## src/rtl/address_bus_sequencer_if.sv

```systemverilog
// Bus-side signal bundle for address_bus_sequencer.
//
// master : the requester side (CPU datapath sources, select, start, write
//          qualifier) plus the memory ready line; it drives the request and
//          observes the registered bus outputs.
// slave  : the sequencer itself.
//
// Signals
//   src_addr   NUM_SRC*ADDR_WIDTH  packed sources, source i = [i*ADDR_WIDTH +: ADDR_WIDTH]
//   addr_busx  SEL_WIDTH           source select, sampled only with start
//   start      1                   request a bus cycle
//   we_in      1                   write qualifier, sampled with start
//   mem_ready  1                   memory/IO ready
//   addr       ADDR_WIDTH          registered bus address
//   addr_valid 1                   high throughout ACCESS
//   we         1                   registered write enable, valid with addr_valid
//   busy       1                   high in ACCESS
//   done       1                   one-cycle completion pulse
//   bus_err    1                   one-cycle timeout pulse coincident with done
interface address_bus_sequencer_if #(
    parameter int unsigned ADDR_WIDTH = 16,
    parameter int unsigned NUM_SRC    = 4,
    parameter int unsigned SEL_WIDTH  = 2
);
    logic [NUM_SRC*ADDR_WIDTH-1:0] src_addr;
    logic [SEL_WIDTH-1:0]          addr_busx;
    logic                          start;
    logic                          we_in;
    logic                          mem_ready;
    logic [ADDR_WIDTH-1:0]         addr;
    logic                          addr_valid;
    logic                          we;
    logic                          busy;
    logic                          done;
    logic                          bus_err;

    modport master (
        output src_addr, addr_busx, start, we_in, mem_ready,
        input  addr, addr_valid, we, busy, done, bus_err
    );

    modport slave (
        input  src_addr, addr_busx, start, we_in, mem_ready,
        output addr, addr_valid, we, busy, done, bus_err
    );
endinterface

```

## src/rtl/address_bus_sequencer.sv

```systemverilog
// Address bus sequencer: picks one of NUM_SRC address sources, registers it
// and runs one memory bus cycle (IDLE -> ACCESS -> COMPLETE) with a
// programmable number of wait states and a mem_ready handshake.
//
// Ports
//   clk_i   system clock, rising edge
//   rst_i   synchronous, active-high reset
//   bus_io  address_bus_sequencer_if.slave (sources, select, start, we_in,
//           mem_ready in; addr, addr_valid, we, busy, done, bus_err out)
//
// Optional feature: define ADDR_BUS_TIMEOUT_EN to abort an ACCESS after
// TIMEOUT_CYCLES cycles of mem_ready low (counted once the wait states have
// elapsed); the abort completes with done and bus_err pulsing together.
// Without the macro bus_err is tied low and ACCESS waits for mem_ready forever.
module address_bus_sequencer #(
    parameter int unsigned ADDR_WIDTH     = 16,
    parameter int unsigned NUM_SRC        = 4,
    parameter int unsigned SEL_WIDTH      = 2,
    parameter int unsigned WAIT_STATES    = 0,
    parameter int unsigned TIMEOUT_CYCLES = 16
) (
    input logic                   clk_i,
    input logic                   rst_i,
    address_bus_sequencer_if.slave bus_io
);

    if (NUM_SRC < 2 || (2 ** SEL_WIDTH) < NUM_SRC || WAIT_STATES > 15 ||
        TIMEOUT_CYCLES == 0) begin : g_param_check
        $error("address_bus_sequencer: illegal parameter combination");
    end

    typedef enum logic [1:0] {
        StIdle,
        StAccess,
        StComplete
    } state_e;

    state_e                  state_q, state_d;
    logic [ADDR_WIDTH-1:0]   addr_q, addr_d;
    logic [ADDR_WIDTH-1:0]   sel_addr;
    logic                    we_q, we_d;
    logic [3:0]              wait_q, wait_d;

`ifdef ADDR_BUS_TIMEOUT_EN
    localparam int unsigned ToWidth = $clog2(TIMEOUT_CYCLES + 1);

    logic [ToWidth-1:0]      to_q, to_d;
    logic                    err_q, err_d;
`endif

    // Source mux; an out-of-range select matches no source and yields 0.
    always_comb begin
        sel_addr = '0;
        for (int unsigned i = 0; i < NUM_SRC; i++) begin
            if (bus_io.addr_busx == SEL_WIDTH'(i)) begin
                sel_addr = bus_io.src_addr[i*ADDR_WIDTH +: ADDR_WIDTH];
            end
        end
    end

    always_comb begin
        state_d = state_q;
        addr_d  = addr_q;
        we_d    = we_q;
        wait_d  = wait_q;
`ifdef ADDR_BUS_TIMEOUT_EN
        to_d    = to_q;
        err_d   = 1'b0;
`endif
        unique case (state_q)
            StIdle, StComplete: begin
                if (bus_io.start) begin
                    addr_d  = sel_addr;
                    we_d    = bus_io.we_in;
                    wait_d  = 4'(WAIT_STATES);
`ifdef ADDR_BUS_TIMEOUT_EN
                    to_d    = '0;
`endif
                    state_d = StAccess;
                end else begin
                    state_d = StIdle;
                end
            end
            StAccess: begin
                // mem_ready is deliberately ignored until the wait states run out.
                if (wait_q != 4'd0) begin
                    wait_d = wait_q - 4'd1;
                end else if (bus_io.mem_ready) begin
                    state_d = StComplete;
`ifdef ADDR_BUS_TIMEOUT_EN
                end else if (to_q == ToWidth'(TIMEOUT_CYCLES - 1)) begin
                    // This edge is the TIMEOUT_CYCLES-th low-ready cycle.
                    state_d = StComplete;
                    err_d   = 1'b1;
                end else begin
                    to_d = to_q + ToWidth'(1);
`endif
                end
            end
            default: state_d = StIdle;
        endcase
    end

    always_ff @(posedge clk_i) begin
        if (rst_i) begin
            state_q <= StIdle;
            addr_q  <= '0;
            we_q    <= 1'b0;
            wait_q  <= '0;
`ifdef ADDR_BUS_TIMEOUT_EN
            to_q    <= '0;
            err_q   <= 1'b0;
`endif
        end else begin
            state_q <= state_d;
            addr_q  <= addr_d;
            we_q    <= we_d;
            wait_q  <= wait_d;
`ifdef ADDR_BUS_TIMEOUT_EN
            to_q    <= to_d;
            err_q   <= err_d;
`endif
        end
    end

    // All outputs come straight from registers (state decode or latched values).
    assign bus_io.addr       = addr_q;
    assign bus_io.addr_valid = (state_q == StAccess);
    assign bus_io.busy       = (state_q == StAccess);
    assign bus_io.we         = we_q & (state_q == StAccess);
    assign bus_io.done       = (state_q == StComplete);
`ifdef ADDR_BUS_TIMEOUT_EN
    // err_q is only ever set on the edge that enters StComplete.
    assign bus_io.bus_err    = err_q;
`else
    assign bus_io.bus_err    = 1'b0;
`endif

endmodule

```

## src/flat_wrapper.sv

```systemverilog
// flat-port wrapper written by rule: the top's interface ports become plain ports
module address_bus_sequencer_flat 
#(
    parameter int unsigned ADDR_WIDTH     = 16,
    parameter int unsigned NUM_SRC        = 4,
    parameter int unsigned SEL_WIDTH      = 2,
    parameter int unsigned WAIT_STATES    = 0,
    parameter int unsigned TIMEOUT_CYCLES = 16
)
  (clk_i, rst_i, bus_io_src_addr, bus_io_addr_busx, bus_io_start, bus_io_we_in, bus_io_mem_ready, bus_io_addr, bus_io_addr_valid, bus_io_we, bus_io_busy, bus_io_done, bus_io_bus_err);
  address_bus_sequencer_if #(.ADDR_WIDTH(ADDR_WIDTH), .NUM_SRC(NUM_SRC), .SEL_WIDTH(SEL_WIDTH)) bus_io_i ();
  input logic clk_i;
  input logic rst_i;
  input wire logic [$bits(bus_io_i.src_addr)-1:0] bus_io_src_addr;
  input wire logic [$bits(bus_io_i.addr_busx)-1:0] bus_io_addr_busx;
  input wire logic [$bits(bus_io_i.start)-1:0] bus_io_start;
  input wire logic [$bits(bus_io_i.we_in)-1:0] bus_io_we_in;
  input wire logic [$bits(bus_io_i.mem_ready)-1:0] bus_io_mem_ready;
  output wire logic [$bits(bus_io_i.addr)-1:0] bus_io_addr;
  output wire logic [$bits(bus_io_i.addr_valid)-1:0] bus_io_addr_valid;
  output wire logic [$bits(bus_io_i.we)-1:0] bus_io_we;
  output wire logic [$bits(bus_io_i.busy)-1:0] bus_io_busy;
  output wire logic [$bits(bus_io_i.done)-1:0] bus_io_done;
  output wire logic [$bits(bus_io_i.bus_err)-1:0] bus_io_bus_err;
  assign bus_io_i.src_addr = bus_io_src_addr;
  assign bus_io_i.addr_busx = bus_io_addr_busx;
  assign bus_io_i.start = bus_io_start;
  assign bus_io_i.we_in = bus_io_we_in;
  assign bus_io_i.mem_ready = bus_io_mem_ready;
  assign bus_io_addr = bus_io_i.addr;
  assign bus_io_addr_valid = bus_io_i.addr_valid;
  assign bus_io_we = bus_io_i.we;
  assign bus_io_busy = bus_io_i.busy;
  assign bus_io_done = bus_io_i.done;
  assign bus_io_bus_err = bus_io_i.bus_err;
  address_bus_sequencer #(.ADDR_WIDTH(ADDR_WIDTH), .NUM_SRC(NUM_SRC), .SEL_WIDTH(SEL_WIDTH), .WAIT_STATES(WAIT_STATES), .TIMEOUT_CYCLES(TIMEOUT_CYCLES)) u_core (.clk_i(clk_i), .rst_i(rst_i), .bus_io(bus_io_i));
endmodule
```

## config.mk

```make
export PLATFORM = asap7
export DESIGN_NAME = address_bus_sequencer_flat
export DESIGN_NICKNAME = d
export VERILOG_FILES = /design/src/rtl/address_bus_sequencer_if.sv /design/src/rtl/address_bus_sequencer.sv /design/src/flat_wrapper.sv
export SDC_FILE = /design/constraint.sdc
export NUM_CORES = 1
export LEC_CHECK = 0
export BUFFER_PORTS_ARGS = -buffer_cell BUFx2_ASAP7_75t_R
export CORE_MARGIN = 2.5
export CORE_UTILIZATION = 43
export CORNER = BC
export CTS_BUF_LIST = BUFx4_ASAP7_75t_R BUFx8_ASAP7_75t_R
export DETAILED_ROUTE_END_ITERATION = 8
export GPL_TIMING_DRIVEN = 0
export PLACE_DENSITY = 0.8
export SETUP_SLACK_MARGIN = 2.0
export SKIP_CTS_REPAIR_TIMING = 1
export SYNTH_ARGS = -nofsm -noshare
export SYNTH_HDL_FRONTEND = slang
export SYNTH_SLANG_ARGS = --single-unit
```

## constraint.sdc

```tcl
# times in ps, capacitances in fF
create_clock -name clk_i -period 166 [get_ports clk_i]
set_input_delay 49.8 -clock clk_i [delete_from_list [all_inputs] [get_ports clk_i]]
set_output_delay 49.8 -clock clk_i [all_outputs]
set_load 5 [all_outputs]
```

==> results_dict.tcl, run 1 <==
set metrics [dict create \
    worst_ep_required_time_ps 116 \
    synth.distinct_cells 21 \
    crit_fanout 4 \
    cts_root_buf "BUFx4" \
    finalClockSkew_ps 1.56 \
    ys_seq_elements 23 \
    drt-wirelength-per-cell_microns 2.07 \
    grt-ovfl-total 0 \
    violations "negative setup slack" \
    ys_seq_area_share_pct 31.4 \
    wirelength_microns 695 \
    antenna_left 0 \
    min_path_type "in2reg" \
    p_total_mw 0.559 \
    die-area_sq_um 145 \
    finalSetupTns_ps -122 \
    cts_max_level 1 \
    crit_path_end_kind "output pin" \
    grt_usage_pct 5.39 \
    hold_viol_final 0 \
    synth_area_sq_um 21.3 \
    tightest_slew_ps 46.1 \
    gp_congestion 0.551 \
    clk_pin_slew_worst_paths_ps 18 \
    synthAdderAreaFrac_pct 0 \
    rsz0062_at_grt "yes" \
    coreArea_sq_um 47.0 \
    grt_max_degree 14 \
    fp-row-count 25 \
    clockBufferDepth 2 \
    place_area_sq_um 29.4 \
    drive_above_1_share_pct 63.6 \
    synth_xor_area_share_pct 0 \
    drt_first_pass_iters 4 \
    status "finished, violations left" \
    ys_async_sr_fraction_pct 0 \
    synth_comb_area_leader "compound AO/OA/AOI/OAI gates" \
    crit_path_start "u_core.state_q[0]" \
    whs_ps 20.6 \
    period_share_pct 122 \
    initial_core_util_pct 45.4 \
    via_per_inst 6.35 \
    layout_common_cells "91 x BUFx2, 26 x OA211x2, 22 x INVx1" \
    cp-start-kind "flip-flop" \
    arrival_ps 153 \
    grt_pass1_vias 1956 \
    top_layer_used "M5" \
    io_buffers 88 \
    finalInstanceArea_sq_um 30.7 \
    mostFrequentLayoutCell "BUFx2" \
    die_h_microns 12.0 \
    p_leak_nw 19.7 \
    m2_length_microns 203 \
    vias 2133 \
    yosysWarningCount 1 \
    yosys.area_share.simple_pct 26.2 \
    slew_headroom_pct 85.6 \
    n_fill_cell 303 \
    diodes 0 \
    drtIter0Drc 41 \
    clock.fmax_ghz 4.93 \
    setup_viol 4 \
    yosys_most_used_dff "DFFHQNx1" \
    synthCells 187 \
    die_x_microns 12.0 \
    cts_tree "done" \
    syn_area_per_cell_sq_um 0.114 \
    cap_violations 0 \
    critical_path_class "reg2out" \
    worstHoldStart "rst_i" \
    peakVddDrop_mv 3.98 \
    wl_m3_microns 282 \
    fin_nets 358 \
    reg2reg_from "u_core.state_q[0]" \
    clk-insertion-delay-late_ps 39 \
    setup_ws_ps -37.0 \
    drcViolationCount 0 \
    grt_pass1_wl_microns 995 \
    dpl.hpwl_microns 591 \
    final.min_clock_period_ps 203 \
    synth_compound_area_share_pct 30.9 \
    boundaryPins 92 \
    dr_wl_m4_microns 118 \
    areaGrowthSynthToFinish_pct 43.8 \
    powerDensity_nw_per_um2 18200 \
    drv_slew 0 \
    syn_nets 258 \
    clock_sinks 23 \
    cts_buffers 3 \
]
critical path, stage by stage, from the launching register on:
cell,delay (ps)
DFFHQNx2,48
INVx2,11
NAND2x2,14
BUFx3,15
NOR2x1,6
BUFx3,18
cell families after synthesis:
kind of cell    Yosys count
other cells               1
simple gates             61
compound gates           63
flops                    23
buf+inv                  39
worst paths after layout:
kind	to	slack (ps)	cells after the start
max	bus_io_we	-37	5
min	u_core.wait_q[1]	21	2
max reg2reg	u_core.bus_io.addr[1]	6	6
min reg2reg	u_core.wait_q[3]	44	2
registers in the layout, indices dropped and copies added, names as in the netlist:
register	flops
u_core.bus_io.addr	16
u_core.state_q	2
u_core.wait_q	4
u_core.we_q	1
through the flow:
stage                     setup WS, ps  util, %  instances
after floorplan                  -6.41        -        187
after global placement           -15.2     62.6        325
after detailed placement         -14.9     62.6        325
after CTS                        -60.6     63.3        329
after global routing             -41.5     65.3        336
final                            -37.0     65.3        336
synth_stat cells, types with 4 or more instances:
library cell,instances,area share [%]
BUFx2,8,2.7
AND3x1,18,7.4
OA21x2,17,8.1
OR2x2,16,6.6
INVx1,25,5.1
OR4x1,12,5.7
DFFHQNx1,23,31
OA211x2,26,14
AO21x1,17,7.0
NOR2x1,4,1.6
metal layers:
| layer | global-route usage, % | vias up |
|---|---|---|
| M1 | - | 858 |
| M3 | 9.27 | 170 |
| M6 | 0 | 0 |
| M5 | 4.63 | 0 |
| M4 | 4.68 | 60 |
| M2 | 8.43 | 1045 |
| M7 | 0 | - |
power breakdown:
group          total [mW]  internal [mW]  switching [mW]  leakage (nW)
Sequential          0.234          0.228         0.00576          3.80
Combinational       0.215          0.117          0.0983          15.6
Clock               0.110         0.0456          0.0644         0.261
Total               0.559          0.390           0.169          19.7
layout make-up:
class                   instances  area (sq um)  area share (%)
clock inverters                 1        0.0583           0.190
well taps                      50          1.46            4.75
clock buffers                   3         0.306           0.998
inverters                      26          1.20            3.90
tie cells                       1        0.0437           0.143
repair buffers                 95          7.13            23.2
flip-flops and latches         23          6.74            21.9
multi-input cells             124          12.3            40.1
plain buffers                  13          1.46            4.75
Note: power is estimated with default switching activity, not from simulation.
==> inputs of run 2 (changes only) <==
ABC_AREA = 1   (was not set)
CORE_UTILIZATION = 45   (was 43)
==> results_dict.tcl, run 2 <==
set metrics [dict create \
    violations "negative setup slack" \
    finalInstanceArea_sq_um 34.0 \
    vias 2145 \
    grt-ovfl-total 0 \
    power.switching_mw 0.220 \
    yosys.cell_count.top_type "AOI21x1" \
    cap_violations 0 \
    rsz0062_at_grt "yes" \
    slew_headroom_pct 84.5 \
    cts_max_level 1 \
    place_area_sq_um 32.8 \
    drcViolationCount 0 \
    layout_common_cells "93 x BUFx2, 33 x AOI21x1, 30 x INVx1" \
    diodes 0 \
    ys_async_sr_fraction_pct 0 \
    yosysWarningCount 1 \
    layout.cells.non_filler 357 \
    cts_buffers 3 \
    seq_power_share_pct 39.4 \
    ys_seq_elements 23 \
    clock.fmax_ghz 5.13 \
    synth.distinct_cells 27 \
    cp-start-kind "flip-flop" \
    p_total_mw 0.628 \
    gp_congestion 0.527 \
    min_path_type "in2reg" \
    setup_ws_ps -28.8 \
    antenna_left 0 \
    initial_core_util_pct 48.2 \
    drtIter0Drc 60 \
    status "finished, violations left" \
    grt_pass1_vias 2088 \
    drt-wirelength-per-cell_microns 2.00 \
    crit_fanout 4 \
    grt_usage_pct 5.39 \
    cts_tree "done" \
    synthCells 205 \
    multi_input_area_sq_um 15.2 \
    coreArea_sq_um 51.6 \
    n_fill_cell 299 \
    yosys_most_used_dff "DFFHQNx1" \
    grt_pass1_wl_microns 1040 \
    synth_comb_area_leader "compound AO/OA/AOI/OAI gates" \
    clock_sinks 23 \
    tightest_slew_ps 49.5 \
    boundaryPins 92 \
    synth_area_sq_um 24.8 \
    clk-insertion-delay-late_ps 40 \
    clockBufferDepth 2 \
    syn_nets 276 \
    p_leak_nw 18.7 \
    worst_ep_required_time_ps 116 \
    synthAdderAreaFrac_pct 0 \
    dp_cells 346 \
    finalClockSkew_ps 2.01 \
    drv_slew 0 \
    yosys.area_share.simple_pct 22.7 \
    powerDensity_nw_per_um2 18400 \
    power_frac_comb_pct 40.7 \
    finalSetupTns_ps -94.8 \
    switching_share_pct 35.1 \
    period_share_pct 117 \
    synth_top_area_share_pct 27.0 \
    die-area_sq_um 155 \
    dpl.hpwl_microns 618 \
    synth_compound_area_share_pct 38.5 \
    die_x_microns 12.4 \
    grt_max_degree 13 \
    synth_area_leaders "DFFHQNx1 27%, AOI21x1 15%, AOI211x1 11%" \
    areaGrowthSynthToFinish_pct 37.0 \
    yosys.area.top_type "DFFHQNx1" \
    die_h_microns 12.4 \
    clkPwrFrac_pct 19.9 \
    synth_xor_area_share_pct 0 \
    drive_above_1_share_pct 48.9 \
    final.min_clock_period_ps 195 \
    ys_seq_area_share_pct 27.0 \
    wirelength_microns 713 \
    largest_reg_flops 16 \
    critical_path_class "reg2out" \
    clk_pin_slew_worst_paths_ps 20 \
    cts_root_buf "BUFx4" \
    mostFrequentLayoutCell "BUFx2" \
    syn_area_per_cell_sq_um 0.121 \
    via_per_inst 6.01 \
    whs_ps 23.1 \
    ff_latch_area_sq_um 6.71 \
    intPower_mw 0.408 \
    peakVddDrop_mv 6.27 \
    hold_viol_final 0 \
    fp-row-count 26 \
    arrival_ps 145 \
    setup_viol 4 \
    crit_path_end_kind "output pin" \
    drt_first_pass_iters 3 \
    fin_nets 377 \
    io_buffers 89 \
    synthTopCellsByCount "33 x AOI21x1, 30 x INVx1, 23 x DFFHQNx1" \
]
run 2: cell types whose count changed after synthesis, sizes merged, moves of 5 or more:
cell / delta
AOI21: +30
OA211: -25
AOI211: +16
OR2: -16
AND2: +14
OR4: -12
OA21: -9
INV: +7
OAI21: +5
run 2: power groups by stage:
stage	registers [mW]	clock network (mW)	logic, mW
2_1_floorplan	0.254	0	0.172
3_3_place_gp	0.255	0	0.242
3_5_place_dp	0.256	0	0.243
4_1_cts	0.248	0.126	0.244
5_1_grt	0.248	0.132	0.268
6_report	0.247	0.125	0.256
run 2: stage by stage:
stage,util (%),setup WS (ps)
after detailed placement,63.7,-8.63
after floorplan,-,3.86
after global placement,63.7,-7.70
after global routing,66.0,-31.6
after CTS,64.5,-53.7
final,66.0,-28.8
run 2: layer usage:
metal | wire length [microns] | up-vias | GRT usage [%] | part of all wire [%]
M3 | 252 | 154 | 8.08 | 35
M7 | 0 | - | 0 | 0
M5 | 100 | 2 | 4.28 | 14
M4 | 142 | 50 | 6.05 | 20
M1 | - | 885 | - | -
M2 | 217 | 1054 | 8.99 | 30
M6 | 0 | 0 | 0 | 0
run 2: worst max-delay path, cell delays in order (launching register included):
cell	delay, ps
DFFHQNx1	46
INVx3	9
NAND2x2	17
INVx6	7
BUFx6f	12
BUFx6f	13
run 2: cells by family (layout without fill, tap and decap cells):
group,Yosys count,count (layout)
AOI/OAI and AO/OA,79,79
buffers and inverters,47,147
DFF,23,23
other,1,1
and+or+nand+nor,55,55
run 2: worst paths after layout:
check / from / to / slack [ps] / cells after the start
max: u_core.state_q[0] / bus_io_busy / -29 / 5
min: bus_io_src_addr[63] / u_core.bus_io.addr[15] / 23 / 3
max reg2reg: u_core.state_q[0] / u_core.state_q[0] / 8 / 8
min reg2reg: u_core.bus_io.addr[4] / u_core.bus_io.addr[4] / 45 / 2
run 2: area by class of cell:
| cell class | count | share of cell area [%] |
|---|---|---|
| Tap cell | 52 | 4.45 |
| Multi-Input combinational cell | 134 | 44.6 |
| Timing Repair Buffer | 96 | 21.2 |
| Buffer | 14 | 4.07 |
| Clock buffer | 4 | 1.20 |
| Tie cell | 1 | 0.128 |
| Inverter | 33 | 4.67 |
| Sequential cell | 23 | 19.7 |
==> inputs of run 3 (changes only) <==
CTS_CLUSTER_DIAMETER = 15   (was not set)
GPL_TIMING_DRIVEN = not set   (was 0)
==> results_dict.tcl, run 3 (synthesized netlist as in run 2, its figures left out) <==
set metrics [dict create \
    status "finished, violations left" \
    violations "negative setup slack" \
    grt_pass1_vias 2124 \
    cp-start-kind "flip-flop" \
    tightest_slew_ps 64.6 \
    fp-row-count 26 \
    finalClockSkew_ps 1.95 \
    drt-wirelength-per-cell_microns 2.01 \
    largest_reg_flops 16 \
    diodes 0 \
    pre_cts_ws_ps -0.952 \
    rsz0062_at_grt "yes" \
    drtIter0Drc 67 \
    crit_fanout 3 \
    drcViolationCount 0 \
    cap_violations 0 \
    drt_first_pass_iters 4 \
    wirelength_microns 703 \
    whs_ps 22.5 \
    powerDensity_nw_per_um2 18200 \
    holdPathStages 3 \
    antenna_left 0 \
    cpMaxStageDelayCell "DFFHQNx2" \
    drv_slew 0 \
    coreArea_sq_um 51.6 \
    m2_length_microns 220 \
    critical_path.top_delay_family "flip-flops" \
    cts_root_buf "BUFx4" \
    final.min_clock_period_ps 188 \
    via_per_inst 5.92 \
    drive_above_1_share_pct 48.0 \
    cts_max_level 1 \
    die_x_microns 12.4 \
    dpl.hpwl_microns 613 \
    areaGrowthSynthToFinish_pct 34.8 \
    grt_max_degree 33 \
    vias 2072 \
    clock.fmax_ghz 5.31 \
    ff2ff_path_depth 7 \
    max_stage_delay_ps 47 \
    grt-ovfl-total 0 \
    slew_headroom_pct 79.8 \
    die_h_microns 12.4 \
    critical_path.cell_chain "INVx3 -> NAND2x2 -> NOR2x1 -> BUFx3" \
    arrival_ps 139 \
    clockBufferDepth 2 \
    fin_nets 370 \
    setup_viol 4 \
    gp_congestion 0.511 \
    cts_tree "done" \
    clock_sinks 23 \
    path_buf_inv 2 \
    clk_pin_slew_worst_paths_ps 20 \
    clk-insertion-delay-late_ps 40 \
    layout_common_cells "85 x BUFx2, 33 x AOI21x1, 30 x INVx1" \
    boundaryPins 92 \
    min_path_type "in2reg" \
    critical_path_class "reg2out" \
    initial_core_util_pct 48.2 \
    die-area_sq_um 155 \
    dr_wl_m4_microns 129 \
    worst_ep_required_time_ps 116 \
    grt_pass1_wl_microns 1060 \
    wl_m3_microns 271 \
    mostFrequentLayoutCell "BUFx2" \
    p_leak_nw 18.3 \
    hold_viol_final 0 \
    grt_usage_pct 5.44 \
    io_buffers 90 \
    cts_buffers 3 \
    worst-path-stages 4 \
    crit_path_end_kind "output pin" \
    setup_ws_ps -22.4 \
    period_share_pct 113 \
    peakVddDrop_mv 4.87 \
]
[run 3: cell types whose count changed in the layout (fill, tap and decap cells not counted), sizes merged]
cell and delta:
BUF -8, INV +1
[run 3: per-stage QoR]
stage	util [%]	power, mW	setup TNS, ps	instances	area [sq um]
3_5_place_dp	63.3	0.498	-1.95	343	32.7
6_report	65.0	0.610	-76.4	350	33.5
3_3_place_gp	63.3	0.497	-0.416	343	32.7
4_1_cts	64.1	0.605	-111	347	33.0
2_1_floorplan	-	0.426	0	205	24.8
5_1_grt	65.0	0.629	-90.7	350	33.5
[run 3: area by class of cell]
class | instances | area, sq um
Clock inverter | 1 | 0.0583
Timing Repair Buffer | 103 | 8.06
Fill cell | 321 | 18.1
Inverter | 33 | 1.59
Tie cell | 1 | 0.0437
Sequential cell | 23 | 6.72
Clock buffer | 3 | 0.306
Tap cell | 52 | 1.52
Multi-Input combinational cell | 134 | 15.2
[run 3: power breakdown]
part | switching [mW] | leakage [nW] | total (mW) | internal [mW]
Combinational | 0.137 | 14.3 | 0.249 | 0.112
Clock | 0.0677 | 0.261 | 0.113 | 0.0457
Sequential | 0.0145 | 3.76 | 0.248 | 0.233
[run 3: final timing paths]
kind	start	endpoint	slack [ps]
max	u_core.state_q[0]	bus_io_we	-22
min	bus_io_src_addr[51]	u_core.bus_io.addr[3]	22
max reg2reg	u_core.state_q[0]	u_core.state_q[0]	16
min reg2reg	u_core.bus_io.addr[15]	u_core.bus_io.addr[15]	45
[run 3: worst min-delay path: stages]
cell and delay [ps]:
BUFx2 11, AOI21x1 8, AOI21x1 7
[run 3: layer usage]
metal  vias up  GRT usage (%)  part of all wire (%)
M6           0              0                     0
M4          49           5.47                    18
M7           -              0                     0
M1         871              -                     -
M2         998           8.99                    31
M3         154           9.38                    39
M5           0           3.37                    12
